$ cat src/rtl/mpmc10_pkg.sv
// ============================================================================
// Module : mpmc10_pkg
// Brief  : Shared sequencer state type and MIG command encodings.
// Rev    : 1.0
// ============================================================================
`default_nettype none

package mpmc10_pkg;

    localparam logic [2:0] CMD_WRITE = 3'b000;
    localparam logic [2:0] CMD_READ  = 3'b001;

    typedef enum logic [2:0] {
        ST_IDLE    = 3'd0,
        ST_WR_DATA = 3'd1,
        ST_WR_CMD  = 3'd2,
        ST_RD_CMD  = 3'd3,
        ST_RD_WAIT = 3'd4,
        ST_DONE    = 3'd5
    } mpmc10_seq_state_t;

endpackage

`default_nettype wire

$ cat src/rtl/mpmc10_strip_addr_gen.sv
// ============================================================================
// Module : mpmc10_strip_addr_gen
// Brief  : Strip address/index generator with last-strip flag.
// Rev    : 1.0
// ============================================================================
`default_nettype none

module mpmc10_strip_addr_gen #(
    parameter int ADDR_W     = 29,
    parameter int STRIP_STEP = 8
) (
    input  logic              clk,
    input  logic              rst,
    input  logic              load_i,
    input  logic [ADDR_W-1:0] base_i,
    input  logic [5:0]        last_idx_i,
    input  logic              advance_i,
    output logic [ADDR_W-1:0] addr_o,
    output logic [5:0]        last_idx_o,
    output logic              last_o
);

    localparam logic [ADDR_W-1:0] C_STEP = ADDR_W'(STRIP_STEP);

    logic [ADDR_W-1:0] addr_q;
    logic [5:0]        cnt_q;
    logic [5:0]        last_idx_q;

    // Address addition wraps modulo 2^ADDR_W by construction.
    always_ff @(posedge clk or posedge rst) begin
        if (rst) begin
            addr_q     <= '0;
            cnt_q      <= '0;
            last_idx_q <= '0;
        end else if (load_i) begin
            addr_q     <= base_i;
            cnt_q      <= '0;
            last_idx_q <= last_idx_i;
        end else if (advance_i) begin
            addr_q <= addr_q + C_STEP;
            cnt_q  <= cnt_q + 6'd1;
        end
    end

    assign addr_o     = addr_q;
    assign last_idx_o = last_idx_q;
    assign last_o     = (cnt_q == last_idx_q);

endmodule

`default_nettype wire

$ cat src/rtl/mpmc10_strip_seq.sv
// ============================================================================
// Module : mpmc10_strip_seq
// Brief  : Multi-strip MIG read/write command sequencer.
// Rev    : 1.0
// ============================================================================
`default_nettype none

module mpmc10_strip_seq
    import mpmc10_pkg::*;
#(
    parameter int ADDR_W     = 29,
    parameter int STRIP_STEP = 8
) (
    input  logic              clk,
    input  logic              rst,
    input  logic              req,
    input  logic              we,
    input  logic [ADDR_W-1:0] adr,
    input  logic [5:0]        num_strips,
    input  logic [127:0]      wdata,
    input  logic [15:0]       wmask,
    output logic              wnext,
    input  logic              app_rdy,
    input  logic              app_wdf_rdy,
    input  logic              app_rd_data_valid,
    input  logic [127:0]      app_rd_data,
    output logic              app_en,
    output logic              app_wdf_wren,
    output logic              app_wdf_end,
    output logic [2:0]        app_cmd,
    output logic [ADDR_W-1:0] app_addr,
    output logic [127:0]      app_wdf_data,
    output logic [15:0]       app_wdf_mask,
    output logic [127:0]      rdata,
    output logic              rdata_vld,
    output logic [5:0]        rdata_idx,
    output logic              busy,
    output logic              done
);

    mpmc10_seq_state_t state_q, state_d;

    logic              wnext_q, wnext_d;
    logic [5:0]        rd_cnt_q, rd_cnt_d;
    logic [127:0]      rdata_q, rdata_d;
    logic [5:0]        rdata_idx_q, rdata_idx_d;
    logic              rdata_vld_q, rdata_vld_d;
    logic              w_load, w_advance, w_last, w_rd_beat;
    logic [ADDR_W-1:0] w_addr;
    logic [5:0]        w_num;

    mpmc10_strip_addr_gen #(
        .ADDR_W     (ADDR_W),
        .STRIP_STEP (STRIP_STEP)
    ) u_addr_gen (
        .clk        (clk),
        .rst        (rst),
        .load_i     (w_load),
        .base_i     (adr),
        .last_idx_i (num_strips),
        .advance_i  (w_advance),
        .addr_o     (w_addr),
        .last_idx_o (w_num),
        .last_o     (w_last)
    );

    assign w_rd_beat = app_rd_data_valid &&
                       ((state_q == ST_RD_CMD) || (state_q == ST_RD_WAIT));

    always_ff @(posedge clk or posedge rst) begin
        if (rst) begin
            state_q     <= ST_IDLE;
            wnext_q     <= 1'b0;
            rd_cnt_q    <= '0;
            rdata_q     <= '0;
            rdata_idx_q <= '0;
            rdata_vld_q <= 1'b0;
        end else begin
            state_q     <= state_d;
            wnext_q     <= wnext_d;
            rd_cnt_q    <= rd_cnt_d;
            rdata_q     <= rdata_d;
            rdata_idx_q <= rdata_idx_d;
            rdata_vld_q <= rdata_vld_d;
        end
    end

    always_comb begin
        state_d     = state_q;
        w_load      = 1'b0;
        w_advance   = 1'b0;
        wnext_d     = 1'b0;
        rd_cnt_d    = rd_cnt_q;
        rdata_d     = rdata_q;
        rdata_idx_d = rdata_idx_q;
        rdata_vld_d = 1'b0;

        if (w_rd_beat) begin
            rdata_d     = app_rd_data;
            rdata_idx_d = rd_cnt_q;
            rdata_vld_d = 1'b1;
            rd_cnt_d    = rd_cnt_q + 6'd1;
        end

        case (state_q)
            ST_IDLE: begin
                if (req) begin
                    w_load   = 1'b1;
                    rd_cnt_d = '0;
                    state_d  = we ? ST_WR_DATA : ST_RD_CMD;
                end
            end
            ST_WR_DATA: begin
                if (app_wdf_rdy) begin
                    wnext_d = 1'b1;
                    state_d = ST_WR_CMD;
                end
            end
            ST_WR_CMD: begin
                if (app_rdy) begin
                    if (w_last) begin
                        state_d = ST_DONE;
                    end else begin
                        w_advance = 1'b1;
                        state_d   = ST_WR_DATA;
                    end
                end
            end
            ST_RD_CMD: begin
                if (app_rdy) begin
                    if (w_last) begin
                        state_d = ST_RD_WAIT;
                    end else begin
                        w_advance = 1'b1;
                    end
                end
            end
            ST_RD_WAIT: begin
                if (w_rd_beat && (rd_cnt_q == w_num)) begin
                    state_d = ST_DONE;
                end
            end
            ST_DONE: begin
                state_d = ST_IDLE;
            end
            default: begin
                state_d = ST_IDLE;
            end
        endcase
    end

    // Strobes decode straight from the state register, so an async reset clears them at once.
    assign app_en       = (state_q == ST_WR_CMD) || (state_q == ST_RD_CMD);
    assign app_cmd      = (state_q == ST_RD_CMD) ? CMD_READ : CMD_WRITE;
    assign app_addr     = app_en ? w_addr : '0;
    assign app_wdf_wren = (state_q == ST_WR_DATA);
    assign app_wdf_end  = (state_q == ST_WR_DATA);
    assign app_wdf_data = app_wdf_wren ? wdata : '0;
    assign app_wdf_mask = app_wdf_wren ? wmask : '0;
    assign wnext        = wnext_q;
    assign rdata        = rdata_q;
    assign rdata_idx    = rdata_idx_q;
    assign rdata_vld    = rdata_vld_q;
    assign busy         = (state_q != ST_IDLE);
    assign done         = (state_q == ST_DONE);

endmodule

`default_nettype wire

$ cat config.mk
export PLATFORM = ihp-sg13g2
export DESIGN_NAME = mpmc10_strip_seq
export DESIGN_NICKNAME = d
export VERILOG_FILES = /design/src/rtl/mpmc10_pkg.sv /design/src/rtl/mpmc10_strip_addr_gen.sv /design/src/rtl/mpmc10_strip_seq.sv
export SDC_FILE = /design/constraint.sdc
export NUM_CORES = 1
export LEC_CHECK = 0
export BUFFER_PORTS_ARGS = -buffer_cell sg13g2_buf_2
export CORE_MARGIN = 20
export CORE_UTILIZATION = 35
export CTS_CLUSTER_DIAMETER = 150
export DETAILED_ROUTE_END_ITERATION = 10
export HOLD_SLACK_MARGIN = 0.02
export PLACE_DENSITY = 0.73
export SYNTH_ARGS = -nofsm -noshare
export SYNTH_HDL_FRONTEND = slang
export SYNTH_SLANG_ARGS = --single-unit
export TNS_END_PERCENT = 5
$ cat constraint.sdc
create_clock -name clk -period 4.4 [get_ports clk]
set_input_delay 0.66 -clock clk [delete_from_list [all_inputs] [get_ports clk]]
set_output_delay 0.66 -clock clk [all_outputs]
set_load 0.02 [all_outputs]
Word-level counts from Yosys, hierarchy flattened
Cells that the tools add are included.
{"block": "classes", "add_sub_neg": 3, "n_eq_ne": 13, "mux": 28, "reduce_logical": 9}
{"operator": "128-bit 2-to-1 mux", "n": 1}
{"operator": "29-bit 2-to-1 mux", "n": 3}
{"operator": "6-bit 2-to-1 mux", "n": 5}
{"operator": "29-bit by 4-bit adder with 29-bit output, second input constant", "n": 1}
{"operator": "3-bit 2-to-1 mux", "n": 7}
{"operator": "16-bit 2-to-1 mux", "n": 1}
{"operator": "3-bit case mux with 5 select lines", "n": 1}
{"operator": "6-bit by 1-bit adder with 6-bit output, second input constant", "n": 2}
{"operator": "6-bit == test", "n": 2}
{"operator": "1-bit 2-to-1 mux", "n": 9}
{"operator": "2-bit inequality test, second input constant", "n": 4}
{"operator": "3-bit by 2-bit == test with 1-bit output, second input constant", "n": 2}
{"operator": "3-bit == test, second input constant", "n": 2}
{"operator": "6-bit AND reduction", "n": 1}
{"operator": "2-bit by 1-bit inequality test with 1-bit output, second input constant", "n": 2}
{"operator": "3-bit by 1-bit == test with 1-bit output, second input constant", "n": 1}
{"operator": "3-bit logical NOT", "n": 1}
{"operator": "3-bit nonzero test", "n": 1}
{"operator": "1-bit logical AND", "n": 2}
{"operator": "1-bit logical OR", "n": 2}
{"operator": "2-bit 2-to-1 mux", "n": 1}
{"operator": "2-bit nonzero test", "n": 1}
{"operator": "2-bit OR reduction", "n": 1}
{"block": "word_totals", "ff_bits": 186, "out_inout_bits": 317}

Logic depth before layout (Yosys ltp)
Gate-level depths: netlist of the first run.
{"block": "logic_depth", "word_depth": 6, "mapped_depth": 10, "mapped_depth_nobuf": 6}

By module
From an unflattened synthesis of the first run, not the netlist that was laid out.
{"block": "hier_totals", "cells_unflattened": 811, "area_unflattened_um2": 16752.2}
{"module": "mpmc10_strip_seq", "instances": 1, "cells_each": 564, "area_each_um2": 12628.2}
{"module": "mpmc10_strip_addr_gen", "instances": 1, "cells_each": 247, "area_each_um2": 4124.0}

Worst setup path after synthesis of the first run
OpenSTA, ideal clock, no wires.
{"block": "synth_path", "kind": "reg-to-output", "start": "register state_q[0]", "end": "output app_wdf_mask[10]", "arrival_time_ps": 964, "t_required_ps": 3740, "slack_ps": 2776, "path_stages_with_launch": 7, "path_buffers": 3, "path_cell_list": "dfrbpq_1 -> buf_2 -> inv_1 -> nor3_1 -> buf_1 -> buf_1 -> and2_1"}
{"block": "synth_via", "elab_chain_len": 2}
{"item": "start: declaration", "line": "mpmc10_strip_seq.sv:41", "rtl": "mpmc10_seq_state_t state_q, state_d;"}
{"item": "start signal: assignment", "line": "mpmc10_strip_seq.sv:79", "rtl": "state_q <= state_d;"}
{"item": "3-bit by 1-bit == test with 1-bit output"}
{"item": "net app_wdf_end", "line": "mpmc10_strip_seq.sv:29", "rtl": "output logic app_wdf_end,"}
{"item": "16-bit 2-to-1 mux", "line": "mpmc10_strip_seq.sv:159", "rtl": "assign app_wdf_mask = app_wdf_wren ? wmask : '0;"}
{"item": "end: declaration", "line": "mpmc10_strip_seq.sv:33", "rtl": "output logic [15:0] app_wdf_mask,"}
The timed path passes the listed nets, and every way through them passes these cells.

Worst setup path in the final report of the first run
{"block": "layout_path", "start": "register state_q[2]", "end": "output app_wdf_data[70]"}
{"block": "layout_via", "elab_chain_len": 2}
{"item": "3-bit by 1-bit == test with 1-bit output", "line": "mpmc10_strip_seq.sv:156", "rtl": "assign app_wdf_wren = (state_q == ST_WR_DATA);"}
{"item": "128-bit 2-to-1 mux", "line": "mpmc10_strip_seq.sv:158", "rtl": "assign app_wdf_data = app_wdf_wren ? wdata : '0;"}
{"item": "end: declaration", "line": "mpmc10_strip_seq.sv:32", "rtl": "output logic [127:0] app_wdf_data,"}
No other way between the ends.

==> results of run 1 <==
==> cell usage after synthesis, types with 7 or more instances <==
cell and count:
and2_1 187, dfrbpq_1 186, mux2_1 143, nand2_1 34
buf_1 30, xor2_1 28, o21ai_1 26, buf_2 25
nand3_1 21, nor2_1 19, nand4_1 14, inv_1 11
xnor2_1 9, a22oi_1 7
==> worst max path at each step <==
stage,end,slack (ps)
finish,app_wdf_data[70],1920
global route,app_wdf_data[70],1770
CTS,app_addr[13],1900
detailed placement,rdata[57],2180
global placement,rdata[59],2250
floorplan,rd_cnt_q[0],380
==> cell families (layout without fill, tap and decap cells) <==
logic type,Yosys count,in the layout,synth area share
buffers and inverters,73,792,0.0399
AO/OA/AOI/OAI,44,44,0.0271
flip-flops,186,186,0.565
XOR/XNOR,37,37,0.0333
AND/OR/NAND/NOR,306,306,0.173
multiplexers,143,143,0.161
other,1,2,0.000450
==> tightest hold or removal path: stages, from the launching register on <==
cell and delay (ps):
dfrbpq_1 180, inv_1 40, o21ai_1 50
==> sequential cells by signal, summed over array words and instances (netlist names) <==
name                   count
u_addr_gen.last_idx_o      6
u_addr_gen.cnt_q           6
state_q                    3
u_addr_gen.addr_o         29
rdata_idx                  6
wnext                      1
rdata_vld                  1
rd_cnt_q                   6
rdata                    128
==> report_power, final <==
group	switching [mW]	internal, mW
logic	1.58	1.33
clock network	0.539	1.08
registers	0.340	3.40
total	2.46	5.82
==> per-layer routing <==
metal   vias up  GRT usage
Metal5        -          0
Metal4        2          0
Metal3      128      0.211
Metal2     4011      0.254
Metal1     4225          -
==> final cells by class <==
type                       count  area, sq um  area share
clock buffer                  49         1500      0.0640
clock inverter                 6         32.7     0.00139
inverter                      11         59.9     0.00255
multi-input combinational    530         6360       0.271
sequential                   186         9110       0.388
tie                            2         14.5    0.000618
timing repair buffer         726         6410       0.273
==> stage by stage <==
step                      worst slack (ps)   util  cell area [sq um]
after global placement                2250  0.484              22000
final                                 1920  0.518              23500
after global routing                  1770  0.518              23500
after CTS                             1900  0.518              23500
after detailed placement              2180  0.484              22000
after floorplan                        375      -              16100
==> results.md, run 1 <==
- Status: finished with violations
- Failing checks: fanout limit
- Syn Area/Cell: 20.4 sq um
- Vias post-DR: 8366
- CTS tree: done
- Top routing layer in use: Metal5
- Area Overhead vs Synth: 45.7%
- Crit path max fanout: 8
- Setup skew after layout: 21.5 ps
- Vias per std cell: 5.54
- Die W: 255 um
- Row count: 56
- Critical path launch point type: flop
- Number of tapcells: 0
- Root buffer cell: buf_8
- R2R Setup Slk: 2360 ps
- Clock latency on the worst-skew pair: 380 ps
- Most used cell, CP: buf_1
- Final min period: around 2500 ps
- Worst-Margin Slew: 386 ps
- CP max stage cell: nor3_1
- Power Total: approximately 8.3 mW
- Count of cell types in the netlist: 33
- Synth top area share: 0.565
- Max Slew Vio Count: 0
- Hold buffer count at CTS: 0
- Initial antenna violation count: 0
- Synth Flop Type: dfrbpq_1
- PortBufs: 628
- Cell chain of the critical path: nor3_1 -> buf_1 -> buf_1 -> buf_1 -> and2_1 -> buf_2
- Total number of yosys warnings: 1
- Peak Freq: between 400 and 500 MHz
- Post-Syn Instances: ~800
- Clock Path Buffers: 3
- Metal4 Routed Length: 876 um
- Post-detail-place hpwl: 51400 um
- N_diodes: 0
- Clk sinks: 186
- Synth Cell Area: 0.0161 sq mm
- Fillers: 2561
- Launch point of the worst reg-to-reg path: state_q[1]
- Reg2Reg Depth: 9
- Largest net degree at the start of global routing: 17
- Setup bufs post-CTS: 0
- Final wirelength: 59000 um
- Total track usage: 0.115
- DR iter-0 viols: 395
- Hold Path End: rdata_idx[0]
- WP data required: 3740 ps
- Leading cell types in the layout, fill and taps excluded: buf_2, and2_1, dfrbpq_1
- Register area share after synthesis: 0.565
- Drt pass-1 iters: 4
- CP Capture Type: primary output
- Hold Vio Cnt, Final: 0
- Nets@finish: 1820
- FF-to-FF End: rdata[60]
- Unrepaired setup endpoints after global routing: no
- WL Metal2: 28100 um
- Hold Path Class: reg -> reg
- Initial Util: 0.356
- Area leader, netlist: dfrbpq_1
- Cts repair resizes: 0
- First-pass GRT wire length: 80500 um
- Post-route DRC: 0
- Synth top area cells: dfrbpq_1, mux2_1, and2_1, xor2_1, nand2_1
- Total global routing overflow: 0
- Setup-failing EPs final: 0
- Hold Crit Start: rdata_idx[0]
- Die height: 255 um
- Fin Setup TNS: 0 ps
- Post-Layout Cell Count: 1510
- Crit path depth: 6
- Full die area: 0.0648 sq mm
- Ports: roughly 630
- Cells on Worst Hold Path: 2
- Crit path from: state_q[2]
- WS Path Type: reg -> out
- Family with the most delay on the worst path: buffers and inverters
- WP buf/inv: 4
- H-tree depth: 5
- Clock slew at reported path FFs: 30 ps
- Worst Path Arrival: about 1800 ps
- Max-fanout violation count: 1
- Share of layout cells above drive strength 1: 0.452
- Worst hold slack: 303 ps
- GP Congestion: 0.724
- Core Box Area: 0.0453 sq mm
- Commonest non-fill, non-tap cell in the layout: buf_2
- Inst Count DP: about 1.5k
- Leakage power: ~1500 nW
- Seq cells post-synth: 186
- Vias in the first global route: 8768
- Max Cap Violations: 0
- Final Cycle Share: 0.563
- Worst vdd ir: 7340 uV
- Slew HR: 0.846
- Metal3 routed WL: 30100 um
- Number of nets with antenna violations after routing: 0
- Routed len/inst: 39.1 um
- Pwr Density: 352 mW/mm^2
- TritonCTS buffer count: 49
- Crit-path max cell delay: 360 ps
Note: power is estimated with default switching activity, not from simulation.
==> run 2, diff against run 1 <==
- PLACE_DENSITY: 0.73 -> 0.75
- clock period: 4.4 -> 2.2 ns (I/O delays scaled with it)
==> run 2 against run 1 <==
  * The run still ends with fanout limit unresolved
  * Via count up 2.5%
  * Total power increased by 100%
  * Combinational power increased by 110%
  * Critical path type unchanged
  * Die area stayed put
  * Flip-flop and latch count unchanged
==> results.md, run 2 (same netlist as run 1, synthesis figures left out) <==
- Initial antenna violation count: 0 (unchanged)
- Largest net degree at the start of global routing: 17 (unchanged)
- Routed len/inst: 39.2 um (was 39.1 um)
- Area Overhead vs Synth: 48.1% (was 45.7%)
- Hold Crit Start: adr[14] (was rdata_idx[0])
- Clock latency on the worst-skew pair: 380 ps (about the same)
- Launch point of the worst reg-to-reg path: state_q[2] (was state_q[1])
- Worst Path Arrival: 1660 ps (was 1820 ps)
- Post-route DRC: 0 (unchanged)
- Setup-failing EPs final: 0 (unchanged)
- Metal4 Usage GRT: 0.00442 (was 0)
- Leading cell types in the layout, fill and taps excluded: buf_2, and2_1, dfrbpq_1 (unchanged)
- Number of nets with antenna violations after routing: 0 (unchanged)
- Clock Path Buffers: 3 (unchanged)
- Hold Vio Cnt, Final: 0 (unchanged)
- DR iter-0 viols: 382 (was 395)
- Area of the multi-input gates: 0.00636 sq mm (about the same)
- TritonCTS buffer count: 49 (unchanged)
- Status: finished with violations (unchanged)
- Die W: 255 um (unchanged)
- PortBufs: 628 (unchanged)
- Inst Count DP: 1482 (was 1455)
- Worst hold slack: 126 ps (was 303 ps)
- Final min period: 1990 ps
- Combinational share of power: 0.360 (was 0.351)
- Setup bufs post-CTS: 0 (unchanged)
- Number of tapcells: 0 (unchanged)
- Sequential cell area: 0.00911 sq mm (unchanged)
- Clock slew at reported path FFs: 30 ps (about the same)
- Grt peak-use layer: Metal2 (unchanged)
- Ports: 631 (unchanged)
- Final setup margin: 205 ps (was 1920 ps)
- Full die area: 0.0648 sq mm (unchanged)
- Pint: 11.8 mW (was 5.82 mW)
- Psw: 4.99 mW (was 2.46 mW)
- WP data required: 1870 ps (was 3740 ps)
- Max Slew Vio Count: 0 (unchanged)
- Metal2 Use GR: 0.266 (was 0.254)
- Peak Freq: between 500 and 600 MHz
- Post-Layout Cell Count: 1537 (was 1510)
- Initial Util: 0.356 (unchanged)
- Vias in the first global route: 8909 (was 8768)
- WS Path Type: reg -> out (unchanged)
- First-pass GRT wire length: 81500 um (was 80500 um)
- Post-detail-place hpwl: 52200 um (was 51400 um)
- Unrepaired setup endpoints after global routing: no (unchanged)
- Flop pwr share: 0.447 (was 0.452)
- Sw Ratio: 0.297 (about the same)
- Root buffer cell: buf_8 (unchanged)
- Clk sinks: 186 (unchanged)
- Metal3 track demand over resource: 0.203 (was 0.211)
- Total global routing overflow: 0 (unchanged)
- Worst-Margin Slew: 483 ps (was 386 ps)
- Clock share of power: 0.193 (was 0.196)
- H-tree depth: 5 (unchanged)
- Slew HR: 0.807 (was 0.846)
- Worst vdd ir: 7330 uV (was 7340 uV)
- Total track usage: 0.117 (was 0.115)
- Core Box Area: 0.0453 sq mm (unchanged)
- Setup slack after placement: 391 ps (was 2180 ps)
- Commonest non-fill, non-tap cell in the layout: buf_2 (unchanged)
- Row count: 56 (unchanged)
- Max reg flops: 128 (unchanged)
- N_diodes: 0 (unchanged)
- Fin Setup TNS: 0 ps (unchanged)
- Leakage power: 1530 nW (was 1540 nW)
- CTS tree: done (unchanged)
- Pwr Density: 703 mW/mm^2 (was 352 mW/mm^2)
- Fillers: 2507 (was 2561)
- CP Capture Type: primary output (unchanged)
- Vias per std cell: 5.58 (was 5.54)
- Crit path from: state_q[2] (unchanged)
- Nets@finish: 1847 (was 1820)
- Failing checks: fanout limit (unchanged)
- Max Cap Violations: 0 (unchanged)
- Vias post-DR: 8572 (was 8366)
- Final wirelength: 60300 um (was 59000 um)
- GP Congestion: 0.736 (was 0.724)
- Max-fanout violation count: 1 (unchanged)
- Die height: 255 um (unchanged)
- Share of layout cells above drive strength 1: 0.459 (was 0.452)
- Crit path max fanout: 8 (unchanged)
- Final Cycle Share: 0.907
- Setup skew after layout: 18.5 ps (was 21.5 ps)
- Critical path launch point type: flop (unchanged)
- Drt pass-1 iters: 4 (unchanged)
- Hold Path Class: in -> reg (was reg -> reg)
## run 2: changes by cell type in the layout (fill, tap and decap cells not counted), sizes merged
cell	previous run	this run
buf	775	802
## run 2: layout make-up
type	instances	share of cell area
Sequential cell	186	0.382
Timing Repair Buffer	753	0.284
Multi-Input combinational cell	530	0.267
Clock buffer	49	0.0630
Inverter	11	0.00258
Clock inverter	6	0.00137
Tie cell	2	0.000608
## run 2: layer usage
| metal | vias up | wire length, um |
|---|---|---|
| Metal1 | 4279 | - |
| Metal2 | 4089 | 29400 |
| Metal3 | 196 | 29100 |
| Metal4 | 8 | 1640 |
| Metal5 | - | 111 |
## run 2: worst max-delay path, stage by stage (launching register included)
cell and delay [ps]:
dfrbpq_1 240, nor2b_1 190, buf_1 150, buf_1 170, buf_1 180, buf_1 160, and2_1 120, buf_2 100
## run 2: metrics by stage
step           instance area, sq um  total power, mW   util
6_report                      23900             16.8  0.527
5_1_grt                       23900             17.5  0.527
4_1_cts                       23900             16.8  0.527
3_5_place_dp                  22300             13.5  0.493
3_3_place_gp                  22300             13.4  0.492
2_1_floorplan                 16100             10.8      -
## run 2: power groups by stage
stage	combinational (mW)	clock [mW]	sequential, mW
2_1_floorplan	2.79	0	8.05
3_3_place_gp	5.94	0	7.48
3_5_place_dp	5.99	0	7.54
4_1_cts	6.04	3.28	7.51
5_1_grt	6.39	3.43	7.64
6_report	6.03	3.24	7.50
## run 2: timing repair
item / 4_1_cts / 5_1_grt
endpoints found under the hold margin: 0 / 0
setup endpoints to repair: 0 / 33
hold buffers: 0 / 0
resized for setup: 0 / 1
## run 2: final timing paths
path                                    endpoint  cells past startpoint  slack, ps
setup / recovery                    app_addr[19]                      7        210
hold / removal             u_addr_gen.addr_o[14]                      3        130
setup reg to reg                       rdata[17]                      6        530
hold reg to reg                     rdata_idx[0]                      2        300
max in group asynchronous              rdata[67]                      5       1190
min in group asynchronous  u_addr_gen.addr_o[10]                      3        400
==> run 3, diff against run 2 <==
- CTS_CLUSTER_SIZE: unset -> 4
- SYNTH_HIERARCHICAL: unset -> 1
==> run 3 against run 2 <==
  * The flow still finishes with violations (fanout limit)
  * Worst setup slack improved by 9.9 ps
  * Fmax grew 0.50%
  * First-iteration DRC count fell by 1.3%
  * Sequential share of layout area increased by 0.17 points
  * Clock skew is 9.2 ps lower
  * Via count grew 0.62%
  * Register-to-register slack worse by 120 ps
  * Critical endpoint is now app_addr[20]
  * Largest cell class unchanged
  * Highest routed layer unchanged
==> results.md, run 3 <==
- Drt pass-1 iters: 4 (unchanged)
- Most frequent cell after synthesis: dfrbpq_1 (was and2_1)
- Initial antenna violation count: 0 (unchanged)
- Max Slew Vio Count: 0 (unchanged)
- Critical path launch point type: flop (unchanged)
- Slew HR: 0.885 (was 0.807)
- Total global routing overflow: 0 (unchanged)
- CTS tree: done (unchanged)
- Post-Layout Cell Count: 1545 (was 1537)
- Hold Path End: u_addr_gen/addr_o[7] (was u_addr_gen.addr_o[14])
- Setup-failing EPs final: 0 (unchanged)
- Root buffer cell: buf_8 (unchanged)
- WP data required: 1870 ps (about the same)
- Die W: 259 um (was 255 um)
- PortBufs: 628 (unchanged)
- Hold Path Class: in -> reg (unchanged)
- Total track usage: 0.0995 (was 0.117)
- Synth top area cells: dfrbpq_1, mux2_1, and2_1, buf_16, xnor2_1 (was dfrbpq_1, mux2_1, and2_1, xor2_1, nand2_1)
- CP Capture Type: primary output (unchanged)
- Count of cell types in the netlist: 34 (was 33)
- Post-Syn Instances: 811 (was 790)
- R2R Setup Slk: 410 ps (was 530 ps)
- Area leader, netlist: dfrbpq_1 (unchanged)
- Total number of yosys warnings: 4 (was 1)
- Setup bufs post-CTS: 0 (unchanged)
- Metal2 Use GR: 0.247 (was 0.266)
- Pwr Density: 694 mW/mm^2 (was 703 mW/mm^2)
- Final wirelength: 53800 um (was 60300 um)
- Clk sinks: 186 (unchanged)
- Initial Util: 0.356 (about the same)
- Dpl cell area: 0.0222 sq mm (was 0.0223 sq mm)
- Crit path max fanout: 8 (unchanged)
- Post-detail-place hpwl: 46000 um (was 52200 um)
- Setup skew after layout: 9.23 ps (was 18.5 ps)
- Cts repair resizes: 0 (unchanged)
- First-pass GRT wire length: 73300 um (was 81500 um)
- DR iter-0 viols: 377 (was 382)
- GP Congestion: 0.584 (was 0.736)
- Setup slack after placement: 442 ps (was 391 ps)
- Ports: 631 (unchanged)
- Synth top cells by count: dfrbpq_1, and2_1, mux2_1 (was and2_1, dfrbpq_1, mux2_1)
- Metal4 Usage GRT: 0.00268 (was 0.00442)
- Post-route DRC: 0 (unchanged)
- Hold buffer count at CTS: 0 (unchanged)
- Leakage power: 1650 nW (was 1530 nW)
- Largest net degree at the start of global routing: 17 (unchanged)
- Clock Path Buffers: 3 (unchanged)
- Core Box Area: 0.0471 sq mm (was 0.0453 sq mm)
- Max Cap Violations: 0 (unchanged)
- Worst Path Arrival: 1660 ps (about the same)
- Clock latency on the worst-skew pair: 370 ps (was 380 ps)
- Routed len/inst: 34.8 um (was 39.2 um)
- FF-to-FF End: u_addr_gen/addr_o[18] (was rdata[17])
- WS Path Type: reg -> out (unchanged)
- Final min period: 1990 ps (about the same)
- Worst-Margin Slew: 288 ps (was 483 ps)
- Inst Count DP: 1490 (was 1482)
- Die height: 259 um (was 255 um)
- Synth top area share: 0.544 (was 0.565)
- Fin Setup TNS: 0 ps (unchanged)
- Reg2Reg Depth: 7 (was 6)
- Vias per std cell: 5.58 (about the same)
- Synth Cell Area: 0.0168 sq mm (was 0.0161 sq mm)
- Peak Freq: 504 MHz (was 501 MHz)
- H-tree depth: 5 (unchanged)
- Number of tapcells: 0 (unchanged)
- Register area share after synthesis: 0.544 (was 0.565)
- Vias in the first global route: 9011 (was 8909)
- Launch point of the worst reg-to-reg path: state_q[1] (was state_q[2])
- Cells on Worst Hold Path: 3 (unchanged)
- Status: finished with violations (unchanged)
- Nets@finish: 1855 (was 1847)
- Final setup margin: 215 ps (was 205 ps)
- Synth Flop Type: dfrbpq_1 (unchanged)
- Row count: 57 (was 56)
- Vias post-DR: 8625 (was 8572)
- Hold Crit Start: adr[7] (was adr[14])
- Post-layout util: 0.505 (was 0.527)
- Commonest non-fill, non-tap cell in the layout: buf_2 (unchanged)
- TritonCTS buffer count: 49 (unchanged)
- Max reg flops: 128 (unchanged)
- Worst vdd ir: 7320 uV (was 7330 uV)
- Failing checks: fanout limit (unchanged)
- Number of nets with antenna violations after routing: 0 (unchanged)
- Area Overhead vs Synth: 41.9% (was 48.1%)
- Final Cycle Share: 0.902 (was 0.907)
- Design area: 0.0238 sq mm (was 0.0239 sq mm)
- Grt peak-use layer: Metal2 (unchanged)
- Seq cells post-synth: 186 (unchanged)
- Metal3 track demand over resource: 0.157 (was 0.203)
- Clock slew at reported path FFs: 30 ps (about the same)
- Share of layout cells above drive strength 1: 0.444 (was 0.459)
- Max-fanout violation count: 1 (unchanged)
- N_diodes: 0 (unchanged)
- Full die area: 0.0670 sq mm (was 0.0648 sq mm)
- Hold Vio Cnt, Final: 0 (unchanged)
- Unrepaired setup endpoints after global routing: no (unchanged)
- Leading cell types in the layout, fill and taps excluded: buf_2, dfrbpq_1, and2_1 (was buf_2, and2_1, dfrbpq_1)
- Syn Area/Cell: 20.7 sq um (was 20.4 sq um)
run 3: changes by cell type after synthesis, sizes merged, moves of 5 or more:
cell   delta
xor2     -18
nand4     -5
xnor2    +13
or3       +5
o21ai     +8
or4       +5
nor3      +8
nand3    +11
and2      -8
inv       +6
run 3: layer usage:
| layer | wire [um] | part of all wire |
|---|---|---|
| Metal2 | 29200 | 0.54 |
| Metal5 | 108 | 0.0020 |
| Metal4 | 1210 | 0.022 |
| Metal3 | 23200 | 0.43 |
run 3: kinds of logic (layout without fill, tap and decap cells):
logic type / Yosys count / count (layout) / synth area share
buf+inv: 75 / 808 / 0.0675
compound gates: 49 / 49 / 0.0276
simple gates: 327 / 327 / 0.179
other cells: 1 / 2 / 0.000433
flops: 186 / 186 / 0.544
mux: 141 / 141 / 0.154
xor+xnor: 32 / 32 / 0.0277
run 3: worst max path at each step:
stage                          start                     to  slack [ps]
after global placement    state_q[1]  u_addr_gen/addr_o[17]         530
after CTS                 state_q[1]       app_wdf_data[23]         180
final                     state_q[1]           app_addr[20]         210
after floorplan                  rst            rd_cnt_q[0]         400
after detailed placement  state_q[1]  u_addr_gen/addr_o[18]         440
after global routing      state_q[1]       app_wdf_data[26]          80
run 3: cell type report:
class                           instances  area, sq um
Inverter                               17         94.3
Multi-Input combinational cell        549         6500
Fill cell                            2645        23300
Clock buffer                           49         1500
Sequential cell                       186         9110
Clock inverter                          6         32.7
Tie cell                                2         14.5
Timing Repair Buffer                  736         6500
run 3: critical path: stages (launching register included):
cell and delay, ps:
dfrbpq_1 260, nor2b_2 220, buf_1 200, buf_1 180, buf_1 180, and2_1 120
buf_2 120
run 3: through the flow:
stage	hold WS [ps]	power, mW
floorplan	298	11.1
global placement	276	13.2
detailed placement	281	13.3
CTS	107	16.6
global route	99.5	17.2
finish	128	16.5
run 3: where the power goes:
group          total, mW  internal [mW]  switching [mW]
Combinational       5.82           2.72            3.10
Sequential          7.44           6.75           0.696
Clock               3.22           2.16            1.05
Total               16.5           11.6            4.85
